==> src/rtl/pwm_pkg.sv <==
// Shared definitions for the PWM channel: FSM state encoding and period helpers.
package pwm_pkg;

  typedef enum logic {
    PWM_IDLE = 1'b0,
    PWM_RUN  = 1'b1
  } pwm_state_e;

  // Last value the period counter reaches before wrapping.
  function automatic int pwm_maxc(input int bit_width);
    return (1 << bit_width) - 2;
  endfunction

endpackage

==> src/rtl/pwm_prescaler.sv <==
// Tick divider for the PWM channel: one Tick every PreActive+1 clocks.
// PreActive is shadowed and only changes when Load is asserted.
module pwm_prescaler #(
  parameter int PrescaleWidth = 4
) (
  input  logic                     CLK,
  input  logic                     _RST,
  input  logic                     Clear,
  input  logic                     Load,
  input  logic [PrescaleWidth-1:0] PrescaleIn,
  output logic                     Tick
);

  logic [PrescaleWidth-1:0] precnt_q, precnt_d;
  logic [PrescaleWidth-1:0] preact_q, preact_d;

  assign Tick = (precnt_q == preact_q);

  always_comb begin
    preact_d = Load ? PrescaleIn : preact_q;
    if (Clear || Tick) begin
      precnt_d = '0;
    end else begin
      precnt_d = precnt_q + 1'b1;
    end
  end

  always_ff @(posedge CLK or negedge _RST) begin
    if (!_RST) begin
      precnt_q <= '0;
      preact_q <= '0;
    end else begin
      precnt_q <= precnt_d;
      preact_q <= preact_d;
    end
  end

endmodule

==> src/rtl/pwm_channel.sv <==
// Single shadowed PWM channel: fixed period of 2^BitWidth-1 prescaled ticks.
// Optional output polarity inversion is enabled by defining PWM_POLARITY_EN.
module pwm_channel
  import pwm_pkg::*;
#(
  parameter int BitWidth      = 8,
  parameter int PrescaleWidth = 4
) (
  input  logic                     CLK,
  input  logic                     _RST,
  input  logic                     Enable,
  input  logic [BitWidth-1:0]      DutyIn,
  input  logic [PrescaleWidth-1:0] PrescaleIn,
`ifdef PWM_POLARITY_EN
  input  logic                     Polarity,
`endif
  output logic                     PwmOut,
  output logic                     PeriodStart,
  output logic [BitWidth-1:0]      DutyActive
);

  localparam logic [BitWidth-1:0] MAXC = BitWidth'(pwm_maxc(BitWidth));

  pwm_state_e          state_q;
  logic [BitWidth-1:0] count_q, count_d;
  logic [BitWidth-1:0] duty_q;
  logic                pol_q;
  logic                pwm_q;
  logic                pstart_q;

  logic tick;
  logic run_go;
  logic boundary;
  logic pol_in;

`ifdef PWM_POLARITY_EN
  assign pol_in = Polarity;
`else
  assign pol_in = 1'b0;
`endif

  assign run_go   = (state_q == PWM_RUN) && Enable;
  assign boundary = run_go && tick && (count_q == MAXC);

  // Prescaler is held cleared whenever the channel is not actively counting.
  pwm_prescaler #(
    .PrescaleWidth(PrescaleWidth)
  ) u_prescaler (
    .CLK       (CLK),
    ._RST      (_RST),
    .Clear     (!run_go),
    .Load      ((state_q == PWM_IDLE) || boundary),
    .PrescaleIn(PrescaleIn),
    .Tick      (tick)
  );

  always_comb begin
    count_d = count_q;
    if (!run_go || boundary) begin
      count_d = '0;
    end else if (tick) begin
      count_d = count_q + 1'b1;
    end
  end

  always_ff @(posedge CLK or negedge _RST) begin
    if (!_RST) begin
      state_q  <= PWM_IDLE;
      count_q  <= '0;
      duty_q   <= '0;
      pol_q    <= 1'b0;
      pwm_q    <= 1'b0;
      pstart_q <= 1'b0;
    end else begin
      count_q <= count_d;
      case (state_q)
        PWM_IDLE: begin
          duty_q   <= DutyIn;
          pol_q    <= pol_in;
          pwm_q    <= pol_in;
          pstart_q <= Enable;
          if (Enable) begin
            state_q <= PWM_RUN;
          end
        end
        PWM_RUN: begin
          if (!Enable) begin
            state_q  <= PWM_IDLE;
            pwm_q    <= pol_q;
            pstart_q <= 1'b0;
          end else begin
            // Compare uses the count of the clock just ending, so the output lags by one.
            pwm_q    <= (count_q < duty_q) ^ pol_q;
            pstart_q <= boundary;
            if (boundary) begin
              duty_q <= DutyIn;
              pol_q  <= pol_in;
            end
          end
        end
        default: begin
          state_q <= PWM_IDLE;
        end
      endcase
    end
  end

  assign PwmOut      = pwm_q;
  assign PeriodStart = pstart_q;
  assign DutyActive  = duty_q;

endmodule

==> config.mk <==
export PLATFORM = asap7
export DESIGN_NAME = pwm_channel
export DESIGN_NICKNAME = d
export VERILOG_FILES = /design/src/rtl/pwm_pkg.sv /design/src/rtl/pwm_prescaler.sv /design/src/rtl/pwm_channel.sv
export SDC_FILE = /design/constraint.sdc
export NUM_CORES = 1
export LEC_CHECK = 0
export ABC_AREA = 0
export BUFFER_PORTS_ARGS = -buffer_cell BUFx2_ASAP7_75t_R
export CORE_MARGIN = 1
export CORE_UTILIZATION = 45
export CORNER = WC
export CTS_CLUSTER_SIZE = 30
export DETAILED_ROUTE_END_ITERATION = 8
export PLACE_DENSITY = 0.78
export RECOVER_POWER = 25
export SYNTH_ARGS = -nofsm -noshare
export SYNTH_HDL_FRONTEND = slang
export SYNTH_HIERARCHICAL = 1
export SYNTH_MINIMUM_KEEP_SIZE = 0
export SYNTH_SLANG_ARGS = --single-unit
export TNS_END_PERCENT = 20
==> constraint.sdc <==
# times in ps, capacitances in fF
create_clock -name CLK -period 1545 [get_ports CLK]
set_input_delay 0 -clock CLK [delete_from_list [all_inputs] [get_ports CLK]]
set_output_delay 0 -clock CLK [all_outputs]
set_load 1 [all_outputs]
-- Word level (Yosys, flattened, before mapping)
Index checks and enable logic that the tools add are counted.
- add/sub/neg operators: 2
- $lt $le $gt $ge: 1
- equality and inequality tests: 4
- muxes and demuxes: 14
- bitwise logic cells: 2
- reduce and logical (&&, ||, !) cells: 9
- operators with widths (cell ; count):
    2-to-1 mux 8 bit ; 4
    one-hot mux 8 bit (2 select lines) ; 1
    adder 8 x 1 -> 8 bit, second input constant ; 1
    == test 8 bit, second input constant ; 1
    < comparator 8 bit ; 1
    one-hot mux 1 bit (2 select lines) ; 3
    2-to-1 mux 1 bit ; 5
    adder 4 x 1 -> 4 bit, second input constant ; 1
    == test 4 bit ; 1
    2-to-1 mux 4 bit ; 1
    logical AND 1 bit ; 3
    logical OR 1 bit ; 3
    != test 2 x 1 -> 1 bit, second input constant ; 1
    != test 2 bit, second input constant ; 1
    AND reduction 2 bit ; 1
    nonzero test 2 bit ; 1
    zero test 1 bit ; 1
    NOT 1 bit ; 1
    bitwise XOR 1 bit ; 1
- flip-flop bits (word level): 28
- bits of input ports: 15
- output and inout bits: 10
- word-level logic and storage cells: 40

-- Logic depth before layout (Yosys ltp)
Gate-level depths: netlist of the first run.
- depth after elaboration: 6
- depth in mapped cells: 10
- depth with buffers taken out: 9

-- Hierarchy
Netlist of the first run, hierarchy kept.
- by module, submodules not included (module ; times used ; cells each ; area an instance (um2) ; sequential area each (um2)):
    pwm_channel ; 1 ; 112 ; 16.125 ; 7.203
    pwm_prescaler ; 1 ; 33 ; 5.657 ; 3.033

-- Worst setup path after synthesis of the first run
Ideal clock, no wire load.
- path kind: reg2reg
- start point: register u_prescaler.precnt_q[1]
- end point: register u_prescaler.preact_q[0]
- setup time: 34.2 ps
- arrival time: 546.4 ps
- data required time: 1510.8 ps
- slack: 964.4 ps
- cell stages (with the launch flop): 11
- buffers on the path: 1
- period minus slack after synthesis: 580.6 ps
- cell sequence: DFFASRHQNx1 XOR2x1 OR4x2 INVx1 NAND2x1 OR5x1 BUFx6f NAND2x2 INVx1 NAND2x1 OA21x2
- cells in the longest elaborated chain, start to end: 4
- ends and longest elaborated chain (item ; RTL line ; RTL):
    start: declaration ; pwm_prescaler.sv:14 ; logic [PrescaleWidth-1:0] precnt_q, precnt_d;
    start signal: assignment ; pwm_prescaler.sv:33 ; precnt_q <= precnt_d;
    == test 4 bit ; pwm_prescaler.sv:17 ; assign Tick = (precnt_q == preact_q);
    net tick ; pwm_channel.sv:31 ; logic tick;
    logical AND 1 bit (2 in series) ; pwm_channel.sv:43 ; assign boundary = run_go && tick && (count_q == MAXC);
    logical OR 1 bit ; pwm_channel.sv:52 ; .Load ((state_q == PWM_IDLE) || boundary),
    end signal: assignment ; pwm_prescaler.sv:34 ; preact_q <= preact_d;
    end: declaration ; pwm_prescaler.sv:15 ; logic [PrescaleWidth-1:0] preact_q, preact_d;
The timed path passes the listed nets, and every way through them passes these cells.
A chain may end at the register's enable or synchronous reset.

-- Final worst setup path of the first run
Ends and elaborated chain as after synthesis.

==> results of run 1 <==
-- per-layer routing --
layer	up-vias	wire length, um
M7	-	0
M6	0	0
M5	0	17
M4	17	38
M3	83	226
M2	907	134
M1	643	-
-- state kept, by name, indices dropped and copies added (netlist names) --
name / flops
state_q: 1
PwmOut: 1
DutyActive: 8
PeriodStart: 1
u_prescaler/precnt_q: 4
count_q: 8
u_prescaler/preact_q: 4
-- cells in the mapped netlist (all sizes together) --
| library cell | instances |
|---|---|
| AND2 | 2 |
| AND3 | 17 |
| AND4 | 1 |
| AO21 | 11 |
| AO22 | 3 |
| AO221 | 1 |
| AO31 | 1 |
| AO32 | 1 |
| BUF | 8 |
| DFFASRHQN | 27 |
| INV | 19 |
| NAND2 | 5 |
| NOR2 | 5 |
| OA21 | 5 |
| OA211 | 6 |
| OA22 | 1 |
| OA222 | 1 |
| OA31 | 1 |
| OAI21 | 5 |
| OR2 | 3 |
| OR3 | 6 |
| OR4 | 2 |
| OR5 | 3 |
| TIEHI | 2 |
| XOR2 | 9 |
-- through the flow --
| step | setup slack, ps | util (%) | hold slack [ps] | cell area [um^2] |
|---|---|---|---|---|
| CTS | 879.5 | 61.56 | 8.268 | 28.72 |
| finish | 872.5 | 61.56 | 8.871 | 28.72 |
| global route | 848.7 | 61.56 | 8.839 | 28.72 |
| global placement | 919.9 | 54.34 | 25.11 | 25.35 |
| floorplan | 964.4 | - | -28.25 | 22.88 |
| detailed placement | 907.8 | 54.34 | 25.88 | 25.35 |
-- cell type report --
class	count	area [um^2]
repair buffers	66	4.811
well taps	50	1.458
clock inverters	1	0.08748
inverters	19	0.8456
tie cells	27	1.181
flip-flops and latches	27	10.24
clock buffers	3	0.2187
multi-input cells	89	9.885
fillers	236	17.93
-- logic make-up (layout without fill, tap and decap cells) --
logic type / after synthesis / in the layout / synth area share, %
compound gates: 36 / 36 / 19.75
simple gates: 44 / 44 / 18.94
flops: 27 / 27 / 46.99
buf+inv: 27 / 89 / 7.229
xor+xnor: 9 / 9 / 6.693
other cells: 2 / 27 / 0.4016
-- cell usage in the layout (no fill, tap or decap), types with 6 or more instances in the layout --
master,count
XOR2x2,8
INVx1,18
BUFx2,69
OA211x2,6
AO21x2,8
DFFASRHQNx1,27
AND3x1,14
OR3x1,6
TIEHIx1,27
-- what timing repair did --
action                     4_1_cts  5_1_grt
hold endpoints to repair        44        0
setup buffers                    0        0
setup endpoints to repair        0        0
hold buffers                    42        0
-- where the power goes --
group | total (W) | switching, W | internal (W) | leakage, nW
Combinational | 0.00000778 | 0.00000337 | 0.00000421 | 205
Clock | 0.00000688 | 0.00000499 | 0.00000188 | 4.24
Sequential | 0.0000126 | 0.000000591 | 0.0000120 | 57.8
Total | 0.0000273 | 0.00000895 | 0.0000180 | 267
-- worst paths after layout --
kind	from	to	cells after the start
worst max-delay path	u_prescaler/precnt_q[1]$_DFF_PN0_	u_prescaler/preact_q[0]$_DFFE_PN0P_	10
worst min-delay path	_RST	DutyActive[4]$_DFFE_PN0P_	4
worst max register to register	u_prescaler/precnt_q[1]$_DFF_PN0_	u_prescaler/preact_q[0]$_DFFE_PN0P_	10
worst min register to register	u_prescaler/precnt_q[2]$_DFF_PN0_	u_prescaler/precnt_q[2]$_DFF_PN0_	2
max in group asynchronous	_RST	count_q[1]$_DFFE_PN0P_	4
min in group CLK	Enable	state_q$_DFF_PN0_	4
-- worst max-delay path, delay by kind of cell (launching register included) --
family                 cells  cell delay (ps)
buffers and inverters      3              106
AND/OR/NAND/NOR            5              325
flip-flops                 1              134
AO/OA/AOI/OAI              1               35
XOR/XNOR                   1               52
==> results.json, run 1 <==
{
  "path_cells": "XOR2x1 > OR4x2 > INVx1 > NAND2x1 > OR5x1 > NAND2x2 > INVx1 > NAND2x1 > OA21x2 > BUFx2",
  "syn_avg_cell_area_um2": 0.1502,
  "synth_area_leader_cell": "DFFASRHQNx1",
  "clock-sinks": 27,
  "grt_overflow": 0,
  "crit_slowest_cell": "DFFASRHQNx1",
  "tightest_slew_ps": 180.0,
  "final_cells": 282,
  "syn_area_um2": 21.78,
  "pin_count": 25,
  "finalWeightedCongestion": 0.5088,
  "crit_required_ps": 1606,
  "path_clk_slew_ps": 74,
  "cts_buffers": 3,
  "die_area_um2": 80.23,
  "peakVddDrop_mv": 0.3326,
  "hold_class": "in -> async",
  "crit_fanout": 13,
  "diodes": 0,
  "dp.cells": 236,
  "core-area_um2": 46.66,
  "grt.m4_usage_pct": 1.312,
  "area_growth_pct": 31.86,
  "drc": 0,
  "htreeDepth": 1,
  "nets": 248,
  "maxCapViolations": 0,
  "finalCriticalPeriod_ps": 672.5,
  "clock_tree.root_cell": "BUFx2",
  "drive_gt1_share_pct": 49.14,
  "first_pass_iters": 3,
  "critical_path_arrival_ps": 733,
  "ys_seq_elements": 27,
  "slowest_delay_ps": 134,
  "cts_resized": 0,
  "fp.dieW_um": 8.957,
  "period_share_pct": 43.53,
  "path_class": "reg -> reg",
  "viasPerCell": 5.851,
  "yosysWarnings": 33,
  "start_util_pct": 46.69,
  "rrSetupSlack_ps": 873,
  "max_freq_ghz": 1.487,
  "grt_pass1_wl_um": 718,
  "drt_iter0_drc": 22,
  "drt_wl_total_um": 416,
  "grt_max_degree": 28,
  "clk_latency_ps": 77,
  "grt_usage_pct": 7.046,
  "rsz0062_at_grt": "no",
  "yosys.cell_types.count": 33,
  "slew_viol_final": 0,
  "ys_seq_area_share_pct": 46.99,
  "ant_nets": 0,
  "power_w": 0.00002727,
  "cts_tree": "done",
  "setup_viol": 0,
  "netlist.area_leader.share_pct": 46.99,
  "slew_headroom_pct": 43.74,
  "p_per_area_nw_per_um2": 949.4,
  "grt_pass1_vias": 1642,
  "dieHeight_um": 8.957,
  "p_leak_nw": 267.1,
  "clock_skew_ps": 8.608,
  "start_kind": "register",
  "cp-end-kind": "register",
  "hold_viol_final": 0,
  "ys_top_cells_by_area": "DFFASRHQNx1 (47%), XOR2x2 (5.9%), AND3x1 (5.6%)",
  "synth_cells": 145,
  "routedWlPerCell_um": 1.475,
  "outcome": "completed",
  "num_rows": 25,
  "m2_usage_pct": 14.62,
  "clock_path_buffers": 2,
  "vias": 1650,
  "dp_hpwl_um": 289.4,
  "grt_use_m3_pct": 15.50,
  "top_usage_layer": "M3",
  "io_buffers": 24,
  "fin_setup_tns_ps": 0
}
(Power assumes the default switching activity.)
==> inputs of run 2 (changes only) <==
- PLACE_DENSITY: 0.78 -> 0.8
- clock period: 1545 -> 570 ps (I/O delays scaled with it)
==> results.json, run 2 (synthesis gave the netlist of run 1 again) <==
{
  "rr_worst_depth": 10,
  "grt_pass1_vias": 1645,
  "vias": 1673,
  "nets": 256,
  "htreeDepth": 1,
  "finalWeightedCongestion": 0.4854,
  "maxCapViolations": 0,
  "area_growth_pct": 34.67,
  "fin_setup_tns_ps": 0,
  "cts_buffers": 3,
  "fin_util_pct": 62.88,
  "setup_viol": 0,
  "drt_iter0_drc": 23,
  "path_clk_slew_ps": 76,
  "slew_viol_final": 0,
  "start_util_pct": 46.69,
  "peakVddDrop_mv": 1.023,
  "rrSetupSlack_ps": 21,
  "outcome": "completed",
  "drive_gt1_share_pct": 51.25,
  "hold_class": "in -> async",
  "drc": 0,
  "grt_pass1_wl_um": 695,
  "dp_hpwl_um": 288.3,
  "layout_common_cells": "BUFx2 (76), DFFASRHQNx1 (27), TIEHIx1 (27), INVx1 (17), AND3x1 (14)",
  "crit_fanout": 5,
  "finalWorstSetupSlack_ps": 20.72,
  "cp_top_family": "simple AND/OR/NAND/NOR gates",
  "start_kind": "register",
  "crit_required_ps": 634,
  "grt_max_degree": 28,
  "dieHeight_um": 8.957,
  "clock_path_buffers": 2,
  "ant_nets": 0,
  "cts_tree": "done",
  "r2r-start": "u_prescaler/preact_q[1]$_DFFE_PN0P_",
  "crit_slowest_cell": "DFFASRHQNx1",
  "layout_commonest_cell": "BUFx2",
  "r2r-end": "u_prescaler/preact_q[0]$_DFFE_PN0P_",
  "grt_overflow": 0,
  "critPathBufInv": 3,
  "dp.cells": 243,
  "period_share_pct": 96.37,
  "clock-sinks": 27,
  "hold_viol_final": 0,
  "io_buffers": 24,
  "max_freq_ghz": 1.821,
  "cp-end-kind": "register",
  "rsz0062_at_grt": "no",
  "fp.dieW_um": 8.957,
  "pin_count": 25,
  "p_per_area_nw_per_um2": 2489,
  "diodes": 0,
  "path_class": "reg -> reg",
  "critical_path_arrival_ps": 613,
  "core-area_um2": 46.66,
  "clk_latency_ps": 79,
  "num_rows": 25,
  "finalCriticalPeriod_ps": 549.3,
  "viasPerCell": 5.769,
  "clock_skew_ps": 10.46,
  "drt_wl_total_um": 410,
  "tightest_slew_ps": 176.4,
  "slowest_delay_ps": 122,
  "first_pass_iters": 3,
  "timing.hold.ws_ps": 7.209,
  "final_cells": 290,
  "slew_headroom_pct": 44.86,
  "clock_tree.root_cell": "BUFx2",
  "pre_cts_ws_ps": 19.63,
  "path_cells": "XOR2x1 > OR4x2 > INVx1 > NAND2x1 > OR5x1 > NAND2x2 > INVx2 > NAND2x1 > OA21x2 > BUFx2",
  "grt_usage_pct": 6.859,
  "die_area_um2": 80.23,
  "p_leak_nw": 278.0,
  "routedWlPerCell_um": 1.414,
  "path_common_cell": "NAND2x1"
}
[run 2: layout make-up]
type	instances	area (um^2)
inverters	19	0.8602
well taps	50	1.458
multi-input cells	89	9.885
tie cells	27	1.181
clock inverters	1	0.08748
fillers	265	17.32
clock buffers	3	0.2187
repair buffers	74	5.409
flip-flops and latches	27	10.24
[run 2: worst max path at each step]
stage,to,start,cells after the start,slack [ps]
after CTS,DutyActive[6]$_DFFE_PN0P_,u_prescaler/precnt_q[2]$_DFF_PN0_,8,5
after detailed placement,DutyActive[6]$_DFFE_PN0P_,u_prescaler/precnt_q[2]$_DFF_PN0_,8,20
after global placement,DutyActive[3]$_DFFE_PN0P_,u_prescaler/precnt_q[2]$_DFF_PN0_,8,26
final,u_prescaler/preact_q[0]$_DFFE_PN0P_,u_prescaler/preact_q[1]$_DFFE_PN0P_,10,21
after global routing,u_prescaler/preact_q[0]$_DFFE_PN0P_,u_prescaler/precnt_q[1]$_DFF_PN0_,10,2
after floorplan,u_prescaler/preact_q[1]$_DFFE_PN0P_,u_prescaler/precnt_q[1]$_DFF_PN0_,10,3
[run 2: metrics by stage]
stage / power [W] / area [um^2]
floorplan: 0.00004638 / 22.89
global placement: 0.00005114 / 25.88
detailed placement: 0.00005130 / 25.88
CTS: 0.00007308 / 29.25
global route: 0.00007585 / 29.34
finish: 0.00007303 / 29.34
[run 2: power by group]
group | leakage (nW) | total [W] | internal (W) | switching [W]
Clock | 4.24 | 0.0000187 | 0.00000508 | 0.0000136
Combinational | 216 | 0.0000205 | 0.0000112 | 0.00000910
Sequential | 57.8 | 0.0000338 | 0.0000324 | 0.00000135
[run 2: repair_timing]
item	CTS	global route
hold endpoints to repair	44	0
setup endpoints to repair	0	9
setup buffers	0	1
hold buffers	42	0
resized for setup	0	1
[run 2: per-layer routing]
layer  wire (um)  share of wire [%]  vias to the layer above  track usage (%)
M7             0                  0                        -                0
M6             0                  0                        0                0
M5            13                3.2                        0            2.418
M4            47                 11                       14            1.679
M3           207                 50                      117            14.65
M2           142                 35                      882            14.49
M1             -                  -                      660                -
[run 2: worst min-delay path, cell delays in order]
cell and delay (ps):
BUFx2 19, BUFx2 22, BUFx2 23, BUFx2 85
==> inputs of run 3 (changes only) <==
- CORE_ASPECT_RATIO: default -> 0.6
- CORE_MARGIN: 1 -> default
==> results.json, run 3 (synthesis gave the netlist of run 1 again) <==
{
  "outcome": "completed",
  "finalWorstSetupSlack_ps": 27.13,
  "routedWlPerCell_um": 1.634,
  "clock_path_buffers": 2,
  "grt_overflow": 0,
  "htreeDepth": 1,
  "io_buffers": 24,
  "drt_iter0_drc": 44,
  "clock_skew_ps": 8.276,
  "rrSetupSlack_ps": 27,
  "fin_setup_tns_ps": 0,
  "clock_tree.root_cell": "BUFx2",
  "dp.cells": 232,
  "path_class": "reg -> reg",
  "hold_viol_final": 0,
  "period_share_pct": 95.24,
  "grt_pass1_wl_um": 742,
  "grt_max_degree": 28,
  "layout_common_cells": "BUFx2 (78), DFFASRHQNx1 (27), TIEHIx1 (27), INVx1 (16), AND3x1 (14)",
  "tightest_slew_ps": 182.4,
  "finalWeightedCongestion": 0.5224,
  "slew_headroom_pct": 42.98,
  "nets": 257,
  "m2_length_um": 178,
  "wl_m3_um": 216,
  "final_cells": 279,
  "maxCapViolations": 0,
  "cp-end-kind": "register",
  "core-area_um2": 45.71,
  "finalCriticalPeriod_ps": 542.9,
  "crit_fanout": 6,
  "p_leak_nw": 280.3,
  "pre_cts_ws_ps": 18.61,
  "viasPerCell": 6.151,
  "rsz0062_at_grt": "no",
  "fp.dieW_um": 10.98,
  "clock-sinks": 27,
  "r2r-end": "u_prescaler/preact_q[1]$_DFFE_PN0P_",
  "rr_worst_depth": 9,
  "path_clk_slew_ps": 69,
  "cts_tree": "done",
  "dieHeight_um": 7.389,
  "p_per_area_nw_per_um2": 2510,
  "die_area_um2": 81.14,
  "layout_commonest_cell": "BUFx2",
  "m4_length_um": 49,
  "r2r-start": "u_prescaler/precnt_q[3]$_DFF_PN0_",
  "diodes": 0,
  "clk_latency_ps": 77,
  "critical_path_arrival_ps": 595,
  "first_pass_iters": 3,
  "crit_required_ps": 622,
  "power_w": 0.00007293,
  "hold_class": "in -> async",
  "dp_hpwl_um": 319,
  "start_kind": "register",
  "drc": 0,
  "start_util_pct": 47.66,
  "num_rows": 19,
  "grt_usage_pct": 7.264,
  "ant_nets": 0,
  "area_growth_pct": 33.40,
  "final_area_um2": 29.06,
  "drive_gt1_share_pct": 51.87,
  "peakVddDrop_mv": 1.051,
  "post_dp_cell_area_um2": 25.60,
  "setup_viol": 0,
  "drt_wl_total_um": 456,
  "pin_count": 25,
  "vias": 1716,
  "grt_pass1_vias": 1658,
  "cts_buffers": 3,
  "slew_viol_final": 0,
  "max_freq_ghz": 1.842
}
-- run 3: cell count changes in the layout (fill, tap and decap cells not counted) --
cell   delta
BUFx2     +2
INVx1     -1
INVx2     +1
INVx4     -1
-- run 3: timing repair --
| action | CTS | global route |
|---|---|---|
| endpoints found under the setup margin | 0 | 7 |
| resized for setup | 0 | 2 |
| endpoints found under the hold margin | 42 | 1 |
| hold buffers | 41 | 1 |
| setup buffers | 0 | 1 |
-- run 3: critical path, cell delays in order, from the launching register on --
cell and delay, ps:
DFFASRHQNx1 118, XOR2x2 49, OR4x2 82, INVx2 24
NAND2x1 22, OR5x1 91, NAND2x2 42, INVx2 29
NAND2x1 24, OA21x2 35
-- run 3: how the worst max path moves through the flow --
stage | startpoint | end | cells after the start
6_report | u_prescaler/precnt_q[3]$_DFF_PN0_ | u_prescaler/preact_q[1]$_DFFE_PN0P_ | 9
5_1_grt | u_prescaler/precnt_q[3]$_DFF_PN0_ | u_prescaler/preact_q[1]$_DFFE_PN0P_ | 9
4_1_cts | u_prescaler/precnt_q[2]$_DFF_PN0_ | DutyActive[7]$_DFFE_PN0P_ | 8
3_5_place_dp | u_prescaler/precnt_q[2]$_DFF_PN0_ | DutyActive[7]$_DFFE_PN0P_ | 8
3_3_place_gp | u_prescaler/precnt_q[2]$_DFF_PN0_ | DutyActive[4]$_DFFE_PN0P_ | 8
2_1_floorplan | u_prescaler/precnt_q[1]$_DFF_PN0_ | u_prescaler/preact_q[1]$_DFFE_PN0P_ | 10
-- run 3: layer usage --
| metal | GRT usage, % | vias up | share of wire [%] |
|---|---|---|---|
| M1 | - | 662 | - |
| M2 | 17.07 | 937 | 39 |
| M3 | 14.51 | 108 | 47 |
| M4 | 2.207 | 9 | 11 |
| M5 | 1.569 | 0 | 2.4 |
| M6 | 0 | 0 | 0 |
| M7 | 0 | - | 0 |
-- run 3: final cells by class --
type / count / area [um^2]
Tie cell: 27 / 1.181
Sequential cell: 27 / 10.24
Timing Repair Buffer: 75 / 5.482
Tap cell: 38 / 1.108
Clock buffer: 4 / 0.2916
Multi-Input combinational cell: 89 / 9.885
Fill cell: 252 / 16.65
Inverter: 19 / 0.8748
-- run 3: where the power goes --
| group | internal [W] | total (W) | switching [W] | leakage, nW |
|---|---|---|---|---|
| Clock | 0.00000559 | 0.0000183 | 0.0000127 | 3.77 |
| Sequential | 0.0000324 | 0.0000339 | 0.00000141 | 57.8 |
| Combinational | 0.0000112 | 0.0000207 | 0.00000931 | 219 |
-- run 3: through the flow --
step	util, %	hold WS (ps)
4_1_cts	63.19	0.8781
3_3_place_gp	56.01	26.03
3_5_place_dp	56.01	25.82
6_report	63.57	13.68
5_1_grt	63.57	15.12
2_1_floorplan	-	-28.25
